File: src/rtl/m_ifetch.sv
`default_nettype none
// m_ifetch: PC holder, imem addressing and DEPTH-entry {pc, ir} fetch FIFO with redirect flush.
// Optional macro IFETCH_STATS_EN adds fetch/stall counters.  Rev 1.0
module m_ifetch #(
  parameter int          DEPTH    = 4,
  parameter int          ADDR_W   = 12,
  parameter logic [31:0] RESET_PC = 32'h0
) (
  input  logic                     w_clk,
  input  logic                     w_rst_n,
  output logic [ADDR_W-1:0]        w_imem_addr,
  input  logic [31:0]              w_imem_data,
  input  logic                     w_redirect,
  input  logic [31:0]              w_target,
  input  logic                     w_ready,
  output logic                     w_valid,
  output logic [31:0]              w_ir,
  output logic [31:0]              w_pc,
  output logic [$clog2(DEPTH):0]   w_count
`ifdef IFETCH_STATS_EN
  ,
  output logic [31:0]              w_stat_fetch,
  output logic [31:0]              w_stat_stall
`endif
);

  localparam int PW = $clog2(DEPTH);
  localparam int CW = PW + 1;

  typedef enum logic [1:0] {S_IDLE = 2'd0, S_RUN = 2'd1, S_FLUSH = 2'd2} state_t;

  state_t          state, state_nxt;
  logic [31:0]     pc;
  logic [PW-1:0]   rd_ptr, wr_ptr;
  logic [CW-1:0]   count;
  logic [31:0]     mem_pc [DEPTH];
  logic [31:0]     mem_ir [DEPTH];
  logic            pop, push;
  logic            unused_target_lsbs;

  assign unused_target_lsbs = &{1'b0, w_target[1:0]};

  assign w_imem_addr = pc[ADDR_W+1:2];
  assign w_valid     = (count != '0);
  assign w_count     = count;
  assign w_pc        = mem_pc[rd_ptr];
  assign w_ir        = mem_ir[rd_ptr];

  // Redirect suppresses both sides of the FIFO; a pop can free a slot for a same-cycle push.
  assign pop  = w_valid & w_ready & ~w_redirect;
  assign push = (state == S_RUN) & ~w_redirect & ((count < CW'(DEPTH)) | pop);

  always_comb begin
    state_nxt = state;
    if (w_redirect) begin
      state_nxt = S_FLUSH;
    end else begin
      case (state)
        S_IDLE:  state_nxt = S_RUN;
        S_FLUSH: state_nxt = S_RUN;
        S_RUN:   state_nxt = S_RUN;
        default: state_nxt = S_IDLE;
      endcase
    end
  end

  always_ff @(posedge w_clk) begin
    if (!w_rst_n) begin
      state  <= S_IDLE;
      pc     <= RESET_PC;
      rd_ptr <= '0;
      wr_ptr <= '0;
      count  <= '0;
      for (int i = 0; i < DEPTH; i++) begin
        mem_pc[i] <= '0;
        mem_ir[i] <= '0;
      end
    end else begin
      state <= state_nxt;
      if (w_redirect) begin
        pc     <= {w_target[31:2], 2'b00};
        rd_ptr <= '0;
        wr_ptr <= '0;
        count  <= '0;
      end else begin
        if (push) begin
          mem_pc[wr_ptr] <= pc;
          mem_ir[wr_ptr] <= w_imem_data;
          wr_ptr         <= wr_ptr + 1'b1;
          pc             <= pc + 32'd4;
        end
        if (pop) begin
          rd_ptr <= rd_ptr + 1'b1;
        end
        count <= count + CW'(push) - CW'(pop);
      end
    end
  end

`ifdef IFETCH_STATS_EN
  logic stall;
  assign stall = (state == S_RUN) & (count == CW'(DEPTH)) & ~(w_valid & w_ready);

  always_ff @(posedge w_clk) begin
    if (!w_rst_n) begin
      w_stat_fetch <= '0;
      w_stat_stall <= '0;
    end else begin
      w_stat_fetch <= w_stat_fetch + 32'(push);
      w_stat_stall <= w_stat_stall + 32'(stall);
    end
  end
`endif

endmodule
`default_nettype wire

File: config.mk
export PLATFORM = asap7
export DESIGN_NAME = m_ifetch
export DESIGN_NICKNAME = d
export VERILOG_FILES = /design/src/rtl/m_ifetch.sv
export SDC_FILE = /design/constraint.sdc
export NUM_CORES = 1
export LEC_CHECK = 0
export BUFFER_PORTS_ARGS = -buffer_cell BUFx4_ASAP7_75t_R
export CAP_MARGIN = 25
export CORE_UTILIZATION = 45
export CORNER = BC
export CTS_CLUSTER_DIAMETER = 20
export DETAILED_ROUTE_END_ITERATION = 8
export PLACE_DENSITY = 0.77
export SLEW_MARGIN = 30
export SYNTH_ARGS = -nofsm -noshare
export SYNTH_HDL_FRONTEND = slang
export SYNTH_SLANG_ARGS = --single-unit
File: constraint.sdc
# times in ps, capacitances in fF
create_clock -name w_clk -period 331 [get_ports w_clk]
set_clock_uncertainty 5 [all_clocks]
set_input_delay 16.55 -clock w_clk [delete_from_list [all_inputs] [get_ports w_clk]]
set_output_delay 16.55 -clock w_clk [all_outputs]
set_load 10 [all_outputs]
Word-level counts from Yosys, hierarchy flattened
Memories as Yosys holds them, arrays and structs flattened. A register that Yosys moved wholly into a read port is not among the register bits.
Index checks and enable logic that the tools add are counted.
{ "word_totals": {"mem_bits_ro": 0, "latchBits": 0, "output_inout_bits": 80, "mem_bits_rw": 256, "memories": 2, "regBits": 41} }
{ "classes": {"reduce_logical": 7, "bitwise_logic": 7, "n_lt_le_gt_ge": 1, "addsub": 5, "n_eq_ne": 2, "mux": 19, "multipliers": 0, "div": 0, "shifts": 0} }
{ "mem_list": {"columns": ["name", "words", "width", "read_ports", "rd_ports_with_merged_regs", "write_ports", "line", "source"], "rows": [
  ["mem_ir", 4, 32, 1, 1, 4, "37", "logic [31:0] mem_ir [DEPTH];"],
  ["mem_pc", 4, 32, 1, 1, 4, "36", "logic [31:0] mem_pc [DEPTH];"]
]} }
{ "ops": {"columns": ["operator", "count"], "rows": [
  ["2-to-1 mux 32 bit", 4],
  ["OR reduction 32 bit", 2],
  ["adder 32 x 3 -> 32 bit (second input constant)", 1],
  ["2-to-1 mux 2 bit", 7],
  ["2-to-1 mux 1 bit", 8],
  ["adder 2 x 1 -> 2 bit (second input constant)", 2],
  ["AND 1 bit", 4],
  ["adder 3 x 1 -> 3 bit", 1],
  ["< comparator 3 bit (second input constant)", 1],
  ["nonzero test 3 bit", 1],
  ["OR reduction 3 bit", 1],
  ["subtractor 3 x 1 -> 3 bit", 1],
  ["equality test 2 x 1 -> 1 bit (second input constant)", 1],
  ["equality test 2 bit (second input constant)", 1],
  ["logical NOT 2 bit", 1],
  ["inverter 1 bit", 2],
  ["nonzero test 2 bit", 1],
  ["OR reduction 2 bit", 1],
  ["OR 1 bit", 1]
]} }

Depth between registers and ports, before layout
Gate-level depths: netlist of the first run.
{ "depth": {"ltp_word": 11, "depth_mapped": 9, "ltp_nobuf": 8} }

Worst setup path after synthesis of the first run
No wires, ideal clock.
{ "synth_timing": {"kind": "reg2reg", "from": "register pc[2]", "to": "register pc[21]", "setup_ps": 15.2, "arrival_ps": 234.7, "synth_period_minus_slack_ps": 254.9, "stages_incl_launch_ff": 9, "t_required_ps": 310.8, "setup_slack_ps": 76.1, "path_cell_list": "DFFHQNx1 > BUFx6f > OR5x1 > BUFx3 > OR4x1 > BUFx6f > OR5x1 > XOR2x2 > OA211x2"} }
{ "synth_via": {"elab_chain_cells": 3} }
{ "synth_rtl": {"columns": ["item", "line", "source"], "rows": [
  ["start, declared", "33", "logic [31:0] pc;"],
  ["start signal, assigned", "81", "pc <= {w_target[31:2], 2'b00};"],
  ["start signal, assigned", "90", "pc <= pc + 32'd4;"],
  ["adder 32 x 3 -> 32 bit", "90", null],
  ["2-to-1 mux 32 bit", "86", "if (push) begin"],
  ["2-to-1 mux 32 bit", "80", "if (w_redirect) begin"]
]} }
Every way passes these cells. The select of a mux whose other input is x is not followed.
A chain may end at the register's enable or synchronous reset.

==> metrics.txt, run 1 <==
# TYPE chip_impl_metric gauge
chip_impl_metric{name="post-synth-top-area-fraction",unit="%"} 40.97
chip_impl_metric{name="drive_gt1_share",unit="%"} 33.84
chip_impl_info{name="netlist_top_cells_area",value="DFFHQNx1, OAI21x1, OA211x2, AO21x1, NAND2x1"} 1
chip_impl_metric{name="fin_setup_tns",unit="ps"} 0
chip_impl_metric{name="finish.cell_count_without_fillers",unit=""} 2080
chip_impl_metric{name="final_net_count",unit=""} 1985
chip_impl_metric{name="num_io_pins",unit=""} 148
chip_impl_metric{name="via_count",unit=""} 15740
chip_impl_metric{name="antennaDiodeCount",unit=""} 0
chip_impl_info{name="master_cell_of_the_clock_root_buffer",value="BUFx8"} 1
chip_impl_metric{name="drtIter0Drc",unit=""} 471
chip_impl_metric{name="max-vdd-ir-drop",unit="uV"} 7124
chip_impl_metric{name="worst_skew_pair_later_pin_latency",unit="ps"} 67
chip_impl_metric{name="via_per_inst",unit=""} 7.566
chip_impl_metric{name="ys_seq_area_share",unit="%"} 40.97
chip_impl_metric{name="post_synth_num_cell_types",unit=""} 31
chip_impl_info{name="cp-start-kind",value="register"} 1
chip_impl_metric{name="routed_wl",unit="mm"} 4.612
chip_impl_metric{name="flow.area_growth_from_synthesis",unit="%"} 16.21
chip_impl_metric{name="grt_use_total",unit="%"} 9.870
chip_impl_metric{name="wl_per_cell",unit="um"} 2.217
chip_impl_info{name="setup.worst_path.class",value="register to output port"} 1
chip_impl_metric{name="holdPathStages",unit=""} 4
chip_impl_info{name="reg2reg_from",value="w_count[2]$_SDFF_PP0_"} 1
chip_impl_metric{name="antenna_violating_nets_post_route",unit=""} 0
chip_impl_metric{name="pin_count_of_the_biggest_net_entering_global_routing",unit=""} 129
chip_impl_metric{name="finalMaxSlewViolations",unit=""} 0
chip_impl_metric{name="setup_viol_count_final",unit=""} 0
chip_impl_metric{name="m3_wirelength",unit="mm"} 2.274
chip_impl_metric{name="ys_seq_elements",unit=""} 289
chip_impl_metric{name="utilization",unit="%"} 53.21
chip_impl_metric{name="die_w",unit="um"} 23.38
chip_impl_metric{name="grt-ovfl-total",unit=""} 0
chip_impl_metric{name="initial_core_util",unit="%"} 45.79
chip_impl_metric{name="fillers",unit=""} 2191
chip_impl_metric{name="worst-r2r-cell-count",unit=""} 7
chip_impl_metric{name="cts_resized",unit=""} 0
chip_impl_info{name="tritoncts",value="done"} 1
chip_impl_metric{name="dpl-instance-area",unit="um2"} 216.5
chip_impl_metric{name="crit_required",unit="ps"} 309
chip_impl_metric{name="cp_data_arrival_time",unit="ps"} 304
chip_impl_metric{name="postSynthCellCount",unit=""} 1668
chip_impl_info{name="endpoint_kind",value="output port"} 1
chip_impl_metric{name="grt_pass1_wl",unit="mm"} 7.306
chip_impl_metric{name="drt_drc_violations_left",unit=""} 0
chip_impl_metric{name="final-hold-violation-count",unit=""} 0
chip_impl_metric{name="num_cts_buffers",unit=""} 16
chip_impl_info{name="hp-class",value="input pin to register"} 1
chip_impl_metric{name="route.m4.wl",unit="um"} 513
chip_impl_metric{name="dp.cells",unit=""} 1832
chip_impl_info{name="hold_start",value="w_target[16]"} 1
chip_impl_metric{name="m2Wirelength",unit="mm"} 1.741
chip_impl_metric{name="synthesis.area_per_instance",unit="um2"} 0.1233
chip_impl_metric{name="critical_path_peak_fanout",unit=""} 88
chip_impl_info{name="outcome",value="complete, no violations"} 1
chip_impl_metric{name="cellLeakagePower",unit="nW"} 163.0
chip_impl_metric{name="layout.cell_area.non_filler",unit="um2"} 239.0
chip_impl_metric{name="drt_first_pass_iters",unit=""} 4
chip_impl_metric{name="slew_headroom",unit="%"} 39.52
chip_impl_metric{name="grt_pass1_vias",unit=""} 14520
chip_impl_metric{name="max_slew.worst_pin.slew",unit="ps"} 193.5
chip_impl_metric{name="netlist_area",unit="um2"} 205.7
chip_impl_metric{name="die_area",unit="um2"} 546.6
chip_impl_metric{name="synth-warning-count",unit=""} 1
chip_impl_metric{name="hpwl",unit="mm"} 2.876
chip_impl_info{name="post-synth-top-area-cell",value="DFFHQNx1"} 1
chip_impl_metric{name="final_period_minus_worst_setup_slack",unit="ps"} 325.7
chip_impl_metric{name="routabilityCongestion",unit=""} 0.5423
chip_impl_metric{name="max_clock_freq",unit="MHz"} 3071
chip_impl_metric{name="port_buffers",unit=""} 143
chip_impl_metric{name="clk_pin_slew",unit="ps"} 16
chip_impl_metric{name="cap_violations",unit=""} 0
chip_impl_metric{name="ctsHtreeMaxLevel",unit=""} 1
chip_impl_metric{name="core_region_area",unit="um2"} 449.2
chip_impl_metric{name="power.density",unit="nW/um2"} 10790
chip_impl_metric{name="tritoncts_num_sinks",unit=""} 289
chip_impl_metric{name="final.period_utilization",unit="%"} 98.38
chip_impl_metric{name="hold_slack",unit="ps"} 1.143
chip_impl_info{name="unrepaired_setup_endpoints_after_global_routing",value="false"} 1
chip_impl_metric{name="cts-root-to-sink-buffers",unit=""} 3
chip_impl_metric{name="die_height",unit="um"} 23.38
chip_impl_metric{name="row_count",unit=""} 78
-- cell usage after synthesis (all sizes together) --
cell / number
AND2: 18
AND3: 81
AND4: 2
AND5: 1
AO21: 165
AO22: 6
AO221: 1
AO222: 2
AO32: 15
AOI211: 4
BUF: 177
DFFHQN: 289
FA: 1
INV: 196
MAJ: 1
NAND2: 156
NOR2: 43
NOR3: 5
OA21: 41
OA211: 125
OAI21: 132
OAI22: 8
OR2: 11
OR3: 150
OR4: 18
OR5: 7
TIELO: 1
XNOR2: 9
XOR2: 3
-- state kept, by name, indices dropped and copies added, names as in the netlist, named ones only --
register / flops
w_count: 3
rd_ptr: 2
mem_ir: 128
state: 2
mem_pc: 120
wr_ptr: 2
pc: 30
-- worst paths after layout --
kind	endpoint	slack [ps]
setup / recovery	w_ir[27]	5
hold / removal	pc[16]$_SDFFE_PN0P_	1
setup reg to reg	mem_ir[2][1]$_SDFFCE_PN0P_	46
hold reg to reg	mem_pc[3][21]$_DFFE_PP_	31
-- layout by cell type, fill, tap and decap left out, drive strengths merged, types with 41 or more instances in the layout --
| master | n |
|---|---|
| NAND2 | 156 |
| OAI21 | 132 |
| OA21 | 41 |
| OR3 | 150 |
| DFFHQN | 289 |
| BUF | 429 |
| NOR2 | 43 |
| AND3 | 81 |
| INV | 198 |
| OA211 | 125 |
| AO21 | 165 |
-- routing by layer --
metal | global-route usage [%] | part of all wire, %
M3 | 20.55 | 49
M6 | 0 | 0
M2 | 23.92 | 38
M7 | 0 | 0
M5 | 1.238 | 1.8
M4 | 2.048 | 11
-- report_power, final --
| group | internal (mW) | leakage [nW] | total, mW | switching [mW] |
|---|---|---|---|---|
| clock | 0.485 | 5.86 | 0.953 | 0.468 |
| sequential | 1.34 | 47.7 | 1.36 | 0.0232 |
| combinational | 0.125 | 109 | 0.267 | 0.141 |
| total | 1.95 | 163 | 2.58 | 0.632 |
-- through the flow --
step                      worst slack (ps)  power, mW
final                                5.347      2.578
after global placement               58.28      1.619
after detailed placement             57.56      1.620
after CTS                            22.51      2.583
after global routing                 11.49      2.624
after floorplan                      76.11      1.564
-- final cells by class --
class	instances	area [um2]	share of cell area [%]
tie	2	0.08748	0.03660
sequential	289	84.30	35.27
timing repair buffer	406	35.44	14.83
clock inverter	3	0.5395	0.2257
clock buffer	23	5.745	2.403
inverter	196	8.602	3.599
tap	156	4.549	1.903
multi-input combinational	1005	99.77	41.74
-- worst max-delay path, stage by stage (launching register included) --
cell      delay (ps)
DFFHQNx3          65
BUFx24            31
OA211x2           48
AO21x1            18
BUFx4             26
-- cells by family after synthesis --
family	count (synthesis)	synth area share, %
other	1	0.02126
XOR/XNOR	12	0.9356
AO/OA/AOI/OAI	499	26.01
adder cells (fa/ha/maj)	2	0.1630
flip-flops	289	40.97
AND/OR/NAND/NOR	492	21.36
buffers and inverters	373	10.55
-- timing repair --
action / CTS / global route
hold endpoints to repair: 161 / 2
hold buffers: 214 / 2
endpoints found under the setup margin: 0 / 17
setup buffers: 0 / 6
Power figures use the tool's default switching activity.
==> run 2: changes to the inputs <==
==> constraint.sdc (replaced) <==
# times in ps, capacitances in fF
create_clock -name w_clk -period 331 [get_ports w_clk]
set_clock_uncertainty 5 [all_clocks]
set_input_delay 33.1 -clock w_clk [delete_from_list [all_inputs] [get_ports w_clk]]
set_output_delay 33.1 -clock w_clk [all_outputs]
set_load 10 [all_outputs]
==> run 2 against run 1 <==
Effect of this change:
- the run now ends with max-slew violations unresolved
- worst hold slack better by 1.4 ps
- global-route usage decreased by 0.084 points
- routed wire length shrank 0.76%
- sequential share of layout area is 1.1 points higher
- critical path depth is the same
- sequential cell count is the same
- total power up 1.1%
==> metrics.txt, run 2 (synthesis results as in run 1) <==
# TYPE chip_impl_metric gauge
chip_impl_metric{name="cp_data_arrival_time",unit="ps"} 283
chip_impl_info{name="reg.largest.list",value="mem_ir x128, mem_pc x120, pc x30"} 1
chip_impl_metric{name="max_clock_freq",unit="MHz"} 3119
chip_impl_metric{name="power.density",unit="nW/um2"} 11240
chip_impl_info{name="hp-class",value="input pin to register"} 1
chip_impl_metric{name="final_period_minus_worst_setup_slack",unit="ps"} 320.6
chip_impl_metric{name="num_io_pins",unit=""} 148
chip_impl_metric{name="critical_path_peak_fanout",unit=""} 28
chip_impl_metric{name="wl_per_cell",unit="um"} 2.310
chip_impl_metric{name="grt-ovfl-total",unit=""} 0
chip_impl_metric{name="drive_gt1_share",unit="%"} 30.25
chip_impl_metric{name="routabilityCongestion",unit=""} 0.5431
chip_impl_metric{name="grt_pass1_vias",unit=""} 14090
chip_impl_metric{name="drt_first_pass_iters",unit=""} 5
chip_impl_metric{name="preCtsSetupSlack",unit="ps"} 56.43
chip_impl_info{name="setup.worst_path.class",value="register to output port"} 1
chip_impl_metric{name="initial_core_util",unit="%"} 45.79
chip_impl_metric{name="cap_violations",unit=""} 0
chip_impl_metric{name="routed_wl",unit="mm"} 4.577
chip_impl_info{name="unrepaired_setup_endpoints_after_global_routing",value="false"} 1
chip_impl_info{name="cp-start-kind",value="register"} 1
chip_impl_info{name="regMostFlops",value="mem_ir"} 1
chip_impl_metric{name="number_of_flip_flops_in_the_largest_register",unit=""} 128
chip_impl_metric{name="pin_count_of_the_biggest_net_entering_global_routing",unit=""} 148
chip_impl_metric{name="antenna_violating_nets_post_route",unit=""} 0
chip_impl_info{name="endpoint_kind",value="output port"} 1
chip_impl_metric{name="setup_viol_count_final",unit=""} 0
chip_impl_info{name="tritoncts",value="done"} 1
chip_impl_metric{name="max-vdd-ir-drop",unit="uV"} 7309
chip_impl_info{name="master_cell_of_the_clock_root_buffer",value="BUFx8"} 1
chip_impl_metric{name="core_region_area",unit="um2"} 449.2
chip_impl_info{name="hold_start",value="w_target[12]"} 1
chip_impl_metric{name="clk_pin_slew",unit="ps"} 16
chip_impl_metric{name="cts-root-to-sink-buffers",unit=""} 3
chip_impl_metric{name="die_area",unit="um2"} 546.6
chip_impl_metric{name="via_count",unit=""} 15270
chip_impl_metric{name="slew_headroom",unit="%"} -19.14
chip_impl_metric{name="row_count",unit=""} 78
chip_impl_metric{name="fin_setup_tns",unit="ps"} 0
chip_impl_metric{name="max_slew.worst_pin.slew",unit="ps"} 381.2
chip_impl_metric{name="finalMaxSlewViolations",unit=""} 63
chip_impl_metric{name="final.period_utilization",unit="%"} 96.87
chip_impl_metric{name="final-hold-violation-count",unit=""} 0
chip_impl_metric{name="drt_drc_violations_left",unit=""} 0
chip_impl_metric{name="port_buffers",unit=""} 143
chip_impl_info{name="outcome",value="complete, but fails checks"} 1
chip_impl_metric{name="flow.area_growth_from_synthesis",unit="%"} 12.79
chip_impl_metric{name="hold_slack",unit="ps"} 2.504
chip_impl_metric{name="via_per_inst",unit=""} 7.707
chip_impl_info{name="layout_commonest_cell",value="DFFHQNx1"} 1
chip_impl_metric{name="grt_pass1_wl",unit="mm"} 7.170
chip_impl_metric{name="ctsHtreeMaxLevel",unit=""} 1
chip_impl_metric{name="final_critical_path_setup_slack",unit="ps"} 10.36
chip_impl_metric{name="num_cts_buffers",unit=""} 16
chip_impl_metric{name="worst_skew_pair_later_pin_latency",unit="ps"} 66
chip_impl_metric{name="die_w",unit="um"} 23.38
chip_impl_metric{name="crit_required",unit="ps"} 293
chip_impl_info{name="violations",value="max-slew violations"} 1
chip_impl_metric{name="hpwl",unit="mm"} 2.898
chip_impl_metric{name="final_net_count",unit=""} 1884
chip_impl_metric{name="multi_input_area",unit="um2"} 99.77
chip_impl_metric{name="tritoncts_num_sinks",unit=""} 289
chip_impl_info{name="reg2reg_from",value="pc[6]$_SDFFE_PN0P_"} 1
chip_impl_metric{name="fillers",unit=""} 2186
chip_impl_metric{name="drtIter0Drc",unit=""} 424
chip_impl_metric{name="antennaDiodeCount",unit=""} 0
chip_impl_metric{name="cellLeakagePower",unit="nW"} 158.5
chip_impl_info{name="layout.cells.most_common_list",value="DFFHQNx1, INVx1, AO21x1"} 1
chip_impl_metric{name="seqCellArea",unit="um2"} 84.30
chip_impl_metric{name="grt_use_total",unit="%"} 9.786
chip_impl_metric{name="die_height",unit="um"} 23.38
-- run 2: critical path, stage by stage (launching register included) --
cell and delay [ps]:
DFFHQNx3 80, BUFx6f 36, OA211x2 31, AO21x1 18, BUFx4 26
-- run 2: cell type report --
| class | instances | area share [%] |
|---|---|---|
| Tie cell | 2 | 0.03771 |
| Timing Repair Buffer | 305 | 12.11 |
| Sequential cell | 289 | 36.34 |
| Inverter | 196 | 3.708 |
| Tap cell | 156 | 1.961 |
| Clock buffer | 25 | 2.709 |
| Clock inverter | 3 | 0.1320 |
| Multi-Input combinational cell | 1005 | 43.01 |
-- run 2: path summary, 6_finish.rpt --
| path | depth (start not counted) | end | slack (ps) |
|---|---|---|---|
| worst max-delay path | 4 | w_ir[6] | 10 |
| worst max register to register | 5 | pc[31]$_SDFFE_PN0P_ | 57 |
| worst min register to register | 1 | mem_pc[3][21]$_DFFE_PP_ | 31 |
| worst min-delay path | 4 | pc[12]$_SDFFE_PN0P_ | 3 |
-- run 2: per-stage QoR --
stage | instances | power [mW] | utilization, % | cell area [um2]
floorplan | 1669 | 1.564 | - | 205.7
detailed placement | 1843 | 1.621 | 48.39 | 217.4
global placement | 1843 | 1.620 | 48.39 | 217.4
CTS | 1979 | 2.619 | 51.61 | 231.9
finish | 1981 | 2.607 | 51.65 | 232.0
global route | 1981 | 2.659 | 51.65 | 232.0
-- run 2: power breakdown --
group          total [mW]  internal [mW]  switching [mW]
Combinational       0.246          0.111           0.136
Clock                1.00          0.534           0.468
Sequential           1.36           1.33          0.0237
Total                2.61           1.98           0.628
-- run 2: layer usage --
layer  part of all wire, %  GRT usage, %  routed length [um]  vias up
M4                      10         1.915                 475       88
M2                      39         23.93                1794     8326
M6                       0             0                   0        0
M1                       -             -                   -     5910
M7                       0             0                   0        -
M3                      48         20.22                2210      943
M5                     2.1         1.347                  96        0
-- run 2: what timing repair did --
item,4_1_cts,5_1_grt
hold buffers,108,2
setup buffers,0,0
gates resized for setup,0,0
endpoints found under the hold margin,158,2
